==> src/rtl/sync_fifo_flags.sv <==
// Single-clock parametrised FIFO with almost-full/almost-empty thresholds, occupancy count
// and sticky overflow/underflow flags. Define FIFO_FWFT_EN for first-word fall-through reads.
module sync_fifo_flags #(
    parameter int DATA_WIDTH = 8,
    parameter int DEPTH      = 16,
    parameter int AF_THRESH  = DEPTH - 2,
    parameter int AE_THRESH  = 2
) (
    input  logic                     clk,
    input  logic                     rst,
    input  logic                     wr_en,
    input  logic [DATA_WIDTH-1:0]    data_in,
    input  logic                     rd_en,
    output logic [DATA_WIDTH-1:0]    data_out,
    output logic                     full,
    output logic                     empty,
    output logic                     almost_full,
    output logic                     almost_empty,
    output logic [$clog2(DEPTH):0]   fill_count,
    output logic                     overflow,
    output logic                     underflow
);

    localparam int ADDR_W = $clog2(DEPTH);
    localparam int CNT_W  = ADDR_W + 1;

    localparam logic [CNT_W-1:0] FULL_CNT = CNT_W'(DEPTH);
    localparam logic [CNT_W-1:0] AF_CNT   = CNT_W'(AF_THRESH);
    localparam logic [CNT_W-1:0] AE_CNT   = CNT_W'(AE_THRESH);

    // Reject illegal configurations at elaboration rather than misbehaving silently.
    if (DEPTH < 4 || (DEPTH & (DEPTH - 1)) != 0) begin : g_bad_depth
        $error("sync_fifo_flags: DEPTH must be a power of two and at least 4");
    end
    if (AF_THRESH < 1 || AF_THRESH > DEPTH) begin : g_bad_af
        $error("sync_fifo_flags: AF_THRESH must lie in 1..DEPTH");
    end
    if (AE_THRESH < 0 || AE_THRESH > DEPTH - 1) begin : g_bad_ae
        $error("sync_fifo_flags: AE_THRESH must lie in 0..DEPTH-1");
    end

    logic [DATA_WIDTH-1:0] mem [DEPTH];

    logic [ADDR_W-1:0] wr_ptr_q, wr_ptr_d;
    logic [ADDR_W-1:0] rd_ptr_q, rd_ptr_d;
    logic [CNT_W-1:0]  count_q,  count_d;
    logic              overflow_q,  overflow_d;
    logic              underflow_q, underflow_d;

    logic wr_ok;
    logic rd_ok;

    // Status flags come only from the registered count, so no input reaches them combinationally.
    assign full         = (count_q == FULL_CNT);
    assign empty        = (count_q == '0);
    assign almost_full  = (count_q >= AF_CNT);
    assign almost_empty = (count_q <= AE_CNT);
    assign fill_count   = count_q;
    assign overflow     = overflow_q;
    assign underflow    = underflow_q;

    assign wr_ok = wr_en && !full;
    assign rd_ok = rd_en && !empty;

    // NOTE: combinational blocks use blocking assignments and default every output first,
    // so no path through the block can leave a signal unassigned and infer a latch.
    always_comb begin
        wr_ptr_d    = wr_ptr_q;
        rd_ptr_d    = rd_ptr_q;
        count_d     = count_q;
        overflow_d  = overflow_q  | (wr_en && full);
        underflow_d = underflow_q | (rd_en && empty);

        if (wr_ok) begin
            wr_ptr_d = wr_ptr_q + ADDR_W'(1);
        end
        if (rd_ok) begin
            rd_ptr_d = rd_ptr_q + ADDR_W'(1);
        end

        unique case ({wr_ok, rd_ok})
            2'b10:   count_d = count_q + CNT_W'(1);
            2'b01:   count_d = count_q - CNT_W'(1);
            default: count_d = count_q;
        endcase
    end

    // NOTE: clocked state uses non-blocking assignments so every register samples pre-edge values.
    always_ff @(posedge clk or posedge rst) begin
        if (rst) begin
            wr_ptr_q    <= '0;
            rd_ptr_q    <= '0;
            count_q     <= '0;
            overflow_q  <= 1'b0;
            underflow_q <= 1'b0;
        end else begin
            wr_ptr_q    <= wr_ptr_d;
            rd_ptr_q    <= rd_ptr_d;
            count_q     <= count_d;
            overflow_q  <= overflow_d;
            underflow_q <= underflow_d;
        end
    end

    // NOTE: the storage array has no reset; stale words are unreachable once the pointers clear,
    // and leaving it out lets the array map onto RAM.
    always_ff @(posedge clk) begin
        if (wr_ok) begin
            mem[wr_ptr_q] <= data_in;
        end
    end

`ifdef FIFO_FWFT_EN
    // Head word is always presented; rd_en only acknowledges and advances the read pointer.
    assign data_out = mem[rd_ptr_q];
`else
    logic [DATA_WIDTH-1:0] data_out_q, data_out_d;

    always_comb begin
        data_out_d = data_out_q;
        if (rd_ok) begin
            data_out_d = mem[rd_ptr_q];
        end
    end

    always_ff @(posedge clk or posedge rst) begin
        if (rst) begin
            data_out_q <= '0;
        end else begin
            data_out_q <= data_out_d;
        end
    end

    assign data_out = data_out_q;
`endif

endmodule

==> config.mk <==
export PLATFORM = asap7
export DESIGN_NAME = sync_fifo_flags
export DESIGN_NICKNAME = d
export VERILOG_FILES = /design/src/rtl/sync_fifo_flags.sv
export SDC_FILE = /design/constraint.sdc
export NUM_CORES = 1
export LEC_CHECK = 0
export BUFFER_PORTS_ARGS = -buffer_cell BUFx2_ASAP7_75t_R
export CAP_MARGIN = 20
export CORE_MARGIN = 1.2
export CORE_UTILIZATION = 46
export CORNER = BC
export DETAILED_ROUTE_END_ITERATION = 16
export PLACE_DENSITY = 0.64
export SLEW_MARGIN = 10
export SYNTH_ARGS = -nofsm -noshare
export SYNTH_HDL_FRONTEND = slang
export SYNTH_SLANG_ARGS = --single-unit
==> constraint.sdc <==
# times in ps, capacitances in fF
create_clock -name clk -period 806 [get_ports clk]
set_input_delay 120.9 -clock clk [delete_from_list [all_inputs] [get_ports clk]]
set_output_delay 120.9 -clock clk [all_outputs]
set_load 0.5 [all_outputs]
---- Word level (Yosys, flattened, before mapping) ----
Memory sizes are Yosys's and may differ from the RTL's. A register that Yosys moved wholly into a read port is not among the register bits.
Cells that the tools add are included.
word-level totals
  register bits after elaboration ......... 15
  bits in writable memories ............... 128
  input port bits ......................... 12
  logic and storage cells ................. 28
  memories ................................ 1
cells by class
  $add $sub $neg .......................... 4
  order comparisons ....................... 2
  eq/ne operators ......................... 3
  mux-type cells .......................... 3
  bitwise operators ....................... 2
  reduce and logical (&&, ||, !) cells .... 8
memory list
  name  depth  bits a word  read ports  clocked after Yosys merged registers in  wr ports  line  source
  mem   16     8            1           1                                        1         42    logic [DATA_WIDTH-1:0] mem [DEPTH];
operators with widths
  kind                                                 number
  case mux 5 bit (2 select lines)                      1
  adder 4 x 1 -> 4 bit, second input constant          2
  adder 5 x 1 -> 5 bit, second input constant          1
  equality test 5 bit, second input constant           1
  >= comparator 5 x 4 -> 1 bit, second input constant  1
  <= comparator 5 x 2 -> 1 bit, second input constant  1
  zero test 5 bit                                      1
  subtractor 5 x 1 -> 5 bit, second input constant     1
  logical AND 1 bit                                    4
  equality test 2 x 1 -> 1 bit, second input constant  1
  equality test 2 bit, second input constant           1
  zero test 1 bit                                      2
  2-to-1 mux 1 bit                                     2
  bitwise OR 1 bit                                     2
  nonzero test 2 bit                                   1

---- Depth between registers and ports, before layout ----
Gate-level depths: netlist of run 1.
  depth after elaboration ................. 5
  depth in mapped cells ................... 13
  mapped depth without buffers ............ 10

---- Worst setup path after synthesis of run 1 ----
Ideal clock, no wire load.
  kind .................................... input -> register
  start ................................... input port rd_en
  end ..................................... register count_q[3] (netlist: fill_count[3])
  setup time .............................. 14.7 ps
  arrival time ............................ 391.8 ps
  data required time ...................... 791.3 ps
  path slack .............................. 399.5 ps
  stages on the path ...................... 13
  buffers on the path ..................... 3
  path through ............................ BUFx2 -> INVx1 -> AO21x1 -> BUFx2 -> BUFx2 -> AOI21x1 -> FAx1 -> INVx1 -> FAx1 -> INVx1 -> OR5x1 -> AND4x1 -> XNOR2x2
between the ends
  longest elaborated chain between the ends .. 3
RTL lines
  element                                                                line  source
  start: declaration                                                     13    input logic rd_en,
  logical AND 1 bit *                                                    63    assign rd_ok = rd_en && !empty;
  equality test 2 x 1 -> 1 bit or equality test 2 bit (tied branches)    81    unique case ({wr_ok, rd_ok})
  case mux 5 bit (2 select lines) or nonzero test 2 bit (tied branches)  -
  end signal: assignment                                                 99    count_q <= count_d;
  end: declaration                                                       46    logic [CNT_W-1:0] count_q, count_d;
Mark *: on every way between the ends. The rest lies on a longest branch, timed or not.
A chain may end at the register's enable or synchronous reset.

---- Worst setup path in the final report of run 1 ----
  start ................................... register count_q[2] (netlist: fill_count[2])
  end ..................................... register count_q[3] (netlist: fill_count[3])
between the ends
  longest elaborated chain between the ends .. 5
RTL lines
  element                                                                line
  equality test 5 bit or zero test 5 bit (tied branches)                 54, 55
  zero test 1 bit (on tied branches)                                     62, 63
  logical AND 1 bit (on tied branches)                                   62, 63
  equality test 2 x 1 -> 1 bit or equality test 2 bit (tied branches)    81
  case mux 5 bit (2 select lines) or nonzero test 2 bit (tied branches)  -
Several ways; a longest one is shown, not always the timed one.

==> flow_summary.toml, run 1 <==
[logic_synthesis]
yosysTopAreaCell = "DFFHQNx1"
ys_warn_count = 1
syn_inst = 895
synthDistinctLibCells = 32
ys_top_cells_by_area = "DFFHQNx1 34%, AO21x1 15%, DFFASRHQNx1 7.9%, AND3x1 6.3%, INVx1 6.2%"
synth_seq_cells = 151
synth_area_sq_um = 110
yosysTopAreaCellShare_pct = 33.8
synth-seq-area-share_pct = 41.7
syn_area_per_cell_sq_um = 0.123

[global_route]
overflow = 0
grt_pass1_vias = 6867
grt_max_degree = 69
grt_util_all_layers_pct = 9.27
grt_pass1_wl_mm = 3.77

[sta]
relSlewSlack_pct = 36.7
skew_ps = 4.51
drv_slew = 0
hold_violations = 0
fin_crit_ps = 420
tightest_slew_ps = 202
hold_ws_ps = 45.2
setup_viol = 0
max_freq_mhz = 2380
setup-tns-final_ps = 0
post-route-period-util_pct = 52.1
rsz0062_at_grt = "false"

[hold_path]
hp-class = "flip-flop to flip-flop"

[floorplan]
coreArea_sq_um = 234
start_util_pct = 47.3
io_pins = 31
rows = 56
die_area_sq_um = 320
die_y_um = 17.9
die_x_um = 17.9

[setup_path]
path_cells = "AND4x2, AO21x1, AOI21x1, FAx1, INVx1, FAx1, INVx1, OR5x1, AND4x1, XNOR2x2"
critPathKind = "flip-flop to flip-flop"
worstPathMaxFanout = 29
end_kind = "flip-flop"
reg2reg_setup_slack_ps = 386
cp_slowest_stage_delay_ps = 93
required_ps = 855
crit_path_start_kind = "flip-flop"
crit_buf_inv = 2
cp.arrival_ps = 469
critPathTopFamily = "compound AO/OA/AOI/OAI gates"
cp_slowest_cell = "AO21x1"

[cts]
clock_latency_ps = 63
cts_setup_buffers = 0
ctsResizeCount = 0
cts_hold_buf = 0
clockBufferDepth = 2
cts_sinks = 151
cts_tree = "done"
cts.clk_slew.worst_paths_ps = 14
htreeDepth = 4
root_buffer = "BUFx4"
cts_made_buffers = 17

[run]
maxCapViolations = 0

[run_status]
status = "finished, final reports clean"

[layout]
area_growth_pct = 5.77
nets = 912
drive_above_1_share_pct = 19.5
antenna_cells = 0

[detailed_routing]
dr.pass1.iters = 6
m2_length_mm = 1.02
route.detailed.drc = 0
route.m3.wl_mm = 1.17
wl_m4_um = 237
wl_per_cell_um = 2.41
drt_iter0_drc = 200
viasPerCell = 7.66
vias = 7837
routed_wl_mm = 2.47
ant_nets = 0

[power_and_ir_drop]
ir_drop_uv = 5530
powerDensity_mw_per_mm2 = 13600
total_leakage_power_uw = 0.0641

[place]
hpwl_mm = 1.50
io_buffer_count = 30
place.gp.congestion = 0.563
## where the power goes
group | switching [uW] | internal, uW | leakage [uW]
registers | 89.6 | 521 | 0.0230
clock network | 114 | 161 | 0.00462
logic | 369 | 333 | 0.0365
## metrics by stage
step                util [%]  power, uW  setup slack [ps]  instance area [sq um]  cells
floorplan                  -       1240               399                    111    917
global placement        47.8       1310               338                    112    991
detailed placement      47.8       1320               333                    112    991
CTS                     50.0       1590               389                    117   1023
global route            50.0       1640               375                    117   1023
finish                  50.0       1590               386                    117   1023
## cells in the final DEF (no fill, tap or decap), types with 2 or more instances in the layout
| cell | count |
|---|---|
| FAx1 | 2 |
| AOI21x1 | 3 |
| AND3x1 | 80 |
| AO221x1 | 2 |
| BUFx10 | 16 |
| AND4x1 | 49 |
| DFFASRHQNx1 | 23 |
| OR4x1 | 4 |
| AO222x2 | 8 |
| BUFx3 | 5 |
| NAND2x1 | 16 |
| DFFHQNx1 | 128 |
| OA211x2 | 9 |
| XNOR2x2 | 7 |
| BUFx2 | 34 |
| OR5x1 | 8 |
| BUFx4f | 3 |
| AND2x2 | 70 |
| OR2x2 | 9 |
| AOI221x1 | 25 |
| OR3x1 | 3 |
| INVx3 | 6 |
| OA21x2 | 4 |
| INVx1 | 156 |
| TIEHIx1 | 23 |
| NOR2x1 | 6 |
| AO21x1 | 191 |
| INVx2 | 2 |
| AOI211x1 | 10 |
| OAI21x1 | 2 |
## flip-flops by register name, summed over array words and instances, names as in the netlist
signal,flops
underflow,1
wr_ptr_q,4
mem,128
rd_ptr_q,4
data_out,8
fill_count,5
overflow,1
## tightest hold or removal path: cells and delay by family, from the launching register on
kind                   cells  cell delay, ps
DFF                        1              36
AOI/OAI and AO/OA          1              15
buffers and inverters      1               6
## final timing paths
check | from | to | cells past startpoint
worst max register to register | fill_count[2] | fill_count[3] | 10
worst min register to register | mem[14][5] | mem[14][5] | 2
max in group asynchronous | rst | wr_ptr_q[2] | 2
min in group asynchronous | rst | fill_count[4] | 2
worst min-delay path | mem[14][5] | mem[14][5] | 2
worst max-delay path | fill_count[2] | fill_count[3] | 10
## layer usage
| metal | up-vias | global-route usage [%] | share of wire [%] |
|---|---|---|---|
| M1 | 3015 | - | - |
| M2 | 4324 | 23.5 | 41 |
| M3 | 465 | 17.8 | 48 |
| M4 | 33 | 2.18 | 9.6 |
| M5 | 0 | 1.80 | 1.5 |
| M6 | 0 | 0 | 0 |
| M7 | - | 0 | 0 |
## Yosys cell counts
cell type    instances
AND2x2              70
AND3x1              80
AND4x1              49
AND4x2               1
AND5x1               1
AO21x1             191
AO221x1              2
AO222x2              8
AOI211x1            10
AOI21x1              3
AOI221x1            25
AOI22x1              1
BUFx2               68
BUFx4f               3
BUFx6f               2
DFFASRHQNx1         23
DFFHQNx1           128
FAx1                 2
INVx1              156
INVx2                2
NAND2x1             16
NOR2x1               6
OA211x2              9
OA21x2               4
OAI21x1              2
OR2x2                9
OR3x1                3
OR3x2                1
OR4x1                4
OR5x1                8
TIEHIx1              1
XNOR2x2              7
## cells by family (layout without fill, tap and decap cells)
group	after synthesis	count (layout)	share of synthesized area [%]
XOR/XNOR	7	7	1.02
flip-flops	151	151	41.7
AO/OA/AOI/OAI	255	255	24.9
AND/OR/NAND/NOR	248	248	20.6
other	1	23	0.0396
adder cells (fa/ha/maj)	2	2	0.370
buffers and inverters	231	225	11.4
## cell type report
cell class              instances  area (sq um)
clock buffers                  26          4.68
clock inverters                 6         0.437
fillers                      1273           117
inverters                     158          6.94
multi-input cells             512          51.7
flip-flops and latches        151          46.0
well taps                     112          3.27
tie cells                      23          1.01
repair buffers                 35          2.62
(Power assumes the default switching activity.)
==> run 2, diff against run 1 <==
ABC_AREA = 1   (was not set)
clock period = 390 ps   (was 806 ps; I/O delays follow)
==> run 2 against run 1 <==
Net effect:
- sequential share of layout area shrank 1.4 points
- synthesized cell count shrank 5.3%
- sequential cell count is the same
- power grew 120%
- critical endpoint is now mem[5][0]
- utilization grew 0.082 points
- via count shrank 12%
- cell area grew 3.7%
- setup slack lost 270 ps
- die area grew 3.2%
==> flow_summary.toml, run 2 <==
[run_status]
status = "finished, final reports clean"

[layout]
top_register = "mem"
final_common_cell = "DFFHQNx1"
layout.cells.non_filler = 998
nets = 885
drive_above_1_share_pct = 22.7
antenna_cells = 0
area_growth_pct = 5.75
layout_common_cells = "128 x DFFHQNx1, 98 x NOR2x1, 96 x NAND2x1, 91 x INVx1, 84 x AOI21x1"
largest_register_ffs = 128

[hold_path]
hp-class = "primary input to flip-flop"

[sta]
drv_slew = 0
setup-tns-final_ps = 0
rsz0062_at_grt = "false"
skew_ps = 4.61
post-route-period-util_pct = 69.9
relSlewSlack_pct = 42.8
setup_viol = 0
hold_violations = 0
max_freq_mhz = 3670
tightest_slew_ps = 183
hold_ws_ps = 7.42
fin_crit_ps = 272

[logic_synthesis]
synth_seq_cells = 151
synthDistinctLibCells = 24
ys_top_cells_by_area = "DFFHQNx1 33%, AOI21x1 8.6%, DFFASRHQNx1 7.6%, NOR2x1 7.5%, NAND2x1 7.3%"
ys_top_cells_by_count = "128 x DFFHQNx1, 98 x NOR2x1, 96 x NAND2x1"
synth_area_sq_um = 115
synthFlopType = "DFFHQNx1"
syn_inst = 848
yosysTopAreaCell = "DFFHQNx1"
yosysMostFrequentCell = "DFFHQNx1"
syn_area_per_cell_sq_um = 0.135
yosysTopAreaCellShare_pct = 32.6
synth-seq-area-share_pct = 40.2
ys_warn_count = 1
async_flop_share_pct = 15.2

[cts]
cts_hold_buf = 0
cts_sinks = 151
clockBufferDepth = 2
cts_setup_buffers = 0
clock_latency_ps = 64
cts_tree = "done"
ctsResizeCount = 0
cts.clk_slew.worst_paths_ps = 14
htreeDepth = 4
cts_made_buffers = 17
root_buffer = "BUFx4"

[setup_path]
crit_path_start_kind = "flip-flop"
required_ps = 444
worstPathMaxFanout = 24
cp.arrival_ps = 326
critPathKind = "flip-flop to flip-flop"
end_kind = "flip-flop"

[floorplan]
coreArea_sq_um = 242
die_y_um = 18.2
io_pins = 31
die_area_sq_um = 330
die_x_um = 18.2
rows = 57
start_util_pct = 47.4

[power_and_ir_drop]
powerDensity_mw_per_mm2 = 29300
ir_drop_uv = 8910
total_leakage_power_uw = 0.0661

[global_route]
grt_max_degree = 69
grt_util_all_layers_pct = 8.14
grt_pass1_vias = 6253
overflow = 0
grt_pass1_wl_mm = 3.34

[run]
maxCapViolations = 0

[place]
place.gp.congestion = 0.553
io_buffer_count = 30
hpwl_mm = 1.42
place_inst = 966

[detailed_routing]
dr.pass1.iters = 2
routed_wl_mm = 2.12
vias = 6925
wl_per_cell_um = 2.12
drt_iter0_drc = 111
viasPerCell = 6.94
route.detailed.drc = 0
ant_nets = 0
==> run 2: cell types whose count changed after synthesis, sizes merged, moves of 18 or more <==
cell	previous run	this run
OA21	4	80
AND4	50	0
NOR2	6	100
AND3	80	2
NAND2	16	98
AOI21	3	84
BUF	73	55
OAI21	2	67
NAND3	0	26
INV	158	92
AO21	191	53
AND2	70	21
AOI221	25	0
==> run 2: critical path, stage by stage, from the launching register on <==
cell	delay (ps)
DFFASRHQNx1	62
NAND2x2	22
NOR2x2	10
AOI21x1	15
BUFx6f	23
NAND3x1	58
NAND2x1	21
OA21x2	18
==> run 2: through the flow <==
step	cell area [sq um]	setup slack, ps	total power [uW]	utilization, %
after CTS	121	121	3550	50.1
after detailed placement	116	122	2960	47.8
after global routing	121	107	3660	50.1
final	121	118	3550	50.1
after floorplan	115	129	2810	-
after global placement	116	123	2960	47.8
==> run 2: power by group <==
group | switching (uW) | total (uW) | internal [uW] | leakage [uW]
sequential | 197 | 1290 | 1090 | 0.0216
combinational | 947 | 1670 | 719 | 0.0394
clock | 244 | 596 | 352 | 0.00503
total | 1390 | 3550 | 2160 | 0.0661
==> run 2: area by class of cell <==
cell class              instances  area, sq um
inverters                      92         4.04
repair buffers                 37         3.03
clock buffers                  24         4.77
well taps                     114         3.32
flip-flops and latches        151         46.0
multi-input cells             549         58.2
clock inverters                 8        0.685
fillers                      1278          121
tie cells                      23         1.01
==> run 2: kinds of logic after synthesis <==
family | share of synthesized area [%]
AO/OA/AOI/OAI | 26.6
XOR/XNOR | 1.40
adder cells (fa/ha/maj) | 0.357
buffers and inverters | 8.93
flip-flops | 40.2
other | 0.0382
AND/OR/NAND/NOR | 22.5
==> run 2: path summary, 6_finish.rpt <==
path                                from       endpoint  slack, ps  depth (start not counted)
max                        fill_count[2]      mem[5][0]        118                          7
min                                wr_en       overflow          7                          2
max reg2reg                fill_count[2]      mem[5][0]        118                          7
min reg2reg                fill_count[1]  fill_count[1]         40                          1
max in group asynchronous            rst    rd_ptr_q[0]        327                          2
min in group asynchronous            rst    data_out[2]         35                          2
==> run 2: layer usage <==
layer	track usage (%)	wire length (um)
M2	21.0	960
M3	15.5	995
M4	1.72	138
M5	1.49	23
M6	0	0
M7	0	0
==> run 3, diff against run 2 <==
PLACE_DENSITY = 0.67   (was 0.64)
clock period = 220 ps   (was 390 ps; I/O delays follow)
==> run 3 against run 2 <==
Net effect:
- the run now ends with negative setup slack unresolved
- wire length grew 4.6%
- critical path depth grew 4
- count of clock-buffer cells in the layout is the same
- via count grew 3.4%
- global-route usage grew 0.34 points
- highest routed layer unchanged
==> flow_summary.toml, run 3 (synthesized netlist as in run 2, its figures left out) <==
[cts]
clock_latency_ps = 63
root_buffer = "BUFx4"
cts_sinks = 151
clockBufferDepth = 2
htreeDepth = 4
cts_made_buffers = 17
cts.clk_slew.worst_paths_ps = 13
cts_tree = "done"

[detailed_routing]
ant_nets = 0
vias = 7158
drt_iter0_drc = 103
viasPerCell = 6.70
routed_wl_mm = 2.21
route.detailed.drc = 0
wl_per_cell_um = 2.07
dr.pass1.iters = 3

[place]
io_buffer_count = 30
hpwl_mm = 1.58
place_area_sq_um = 122
place.gp.congestion = 0.554

[global_route]
grt_max_degree = 29
grt_util_all_layers_pct = 8.48
grt_pass1_wl_mm = 3.46
grt_pass1_vias = 6489
overflow = 0

[hold_path]
hp-class = "primary input to flip-flop"
holdPathStages = 2

[layout]
area_growth_pct = 12.5
final_area_sq_um = 129
top_register = "mem"
drive_above_1_share_pct = 28.7
multiInputGateArea_sq_um = 58.5
final_common_cell = "DFFHQNx1"
regArea_sq_um = 46.0
nets = 956
antenna_cells = 0
layout_common_cells = "128 x DFFHQNx1, 96 x NOR2x1, 96 x NAND2x1, 91 x INVx1, 84 x AOI21x1"
largest_register_ffs = 128
postLayoutCoreUtil_pct = 53.3
nFillCells = 1260

[setup_path]
reg2reg_depth = 11
cp.arrival_ps = 284
critPathKind = "flip-flop to flip-flop"
worstPathMaxFanout = 3
crit_path_start_kind = "flip-flop"
required_ps = 270
end_kind = "flip-flop"

[sta]
post-route-period-util_pct = 106
hold_ws_ps = 4.78
fin_crit_ps = 234
setup_slack_ps = -14.1
skew_ps = 3.72
setup_viol = 6
max_freq_mhz = 4270
hold_violations = 0
relSlewSlack_pct = 54.9
drv_slew = 0
rsz0062_at_grt = "true"
tightest_slew_ps = 144

[run]
maxCapViolations = 0

[power_and_ir_drop]
ir_drop_uv = 20300
powerDensity_mw_per_mm2 = 50700
total_leakage_power_uw = 0.0758

[floorplan]
io_pins = 31
die_area_sq_um = 330
die_x_um = 18.2
die_y_um = 18.2
coreArea_sq_um = 242
rows = 57
start_util_pct = 47.4

[run_status]
violations = "negative setup slack"
status = "complete, but fails checks"
run 3: metrics by stage:
| stage | power, uW | setup TNS (ps) | std cells | worst slack, ps |
|---|---|---|---|---|
| after floorplan | 4990 | -54.7 | 870 | -30.9 |
| after global placement | 5440 | -13.5 | 1024 | -13.4 |
| after detailed placement | 5450 | -15.3 | 1024 | -13.9 |
| after CTS | 6550 | -33.8 | 1067 | -14.1 |
| after global routing | 6760 | -145 | 1068 | -23.7 |
| final | 6540 | -40.1 | 1068 | -14.1 |
run 3: path summary, 6_finish.rpt:
check	from	to	slack, ps
max	fill_count[3]	fill_count[3]	-14
min	data_in[7]	mem[3][7]	5
max reg2reg	fill_count[3]	fill_count[3]	-14
min reg2reg	mem[3][1]	mem[3][1]	45
max in group asynchronous	rst	wr_ptr_q[3]	189
min in group asynchronous	rst	overflow	6
run 3: layout make-up:
cell class                 instances  share of cell area (%)
timing repair buffer             108                    8.07
tap                              114                    2.58
tie                               23                   0.781
sequential                       151                    35.7
clock inverter                     7                   0.498
clock buffer                      24                    3.80
multi-input combinational        549                    45.4
inverter                          92                    3.13
run 3: layer usage:
metal / part of all wire, % / routed length, um / vias to the layer above / track usage (%)
M1: - / - / 2868 / -
M2: 44 / 972 / 3988 / 21.5
M3: 48 / 1060 / 267 / 16.3
M4: 6.5 / 145 / 35 / 1.97
M5: 1.7 / 37 / 0 / 1.74
M6: 0 / 0 / 0 / 0
M7: 0 / 0 / - / 0
run 3: critical path, stage by stage, from the launching register on:
cell	delay, ps
DFFASRHQNx1	51
BUFx3	20
NAND3x2	8
OAI21x1	16
NOR2x2	13
FAx1	17
INVx1	16
FAx1	26
INVx1	12
NAND2x1	10
NAND2x1	8
XOR2x2	23
run 3: report_power, final:
| part | internal (uW) | switching, uW |
|---|---|---|
| Clock | 640 | 435 |
| Combinational | 1410 | 1780 |
| Sequential | 1940 | 335 |
run 3: repair_timing:
| action | 4_1_cts | 5_1_grt |
|---|---|---|
| pin swaps | 4 | 0 |
| endpoints found under the hold margin | 30 | 0 |
| setup buffers | 3 | 1 |
| hold buffers | 9 | 0 |
| resized for setup | 4 | 4 |
| endpoints found under the setup margin | 3 | 46 |
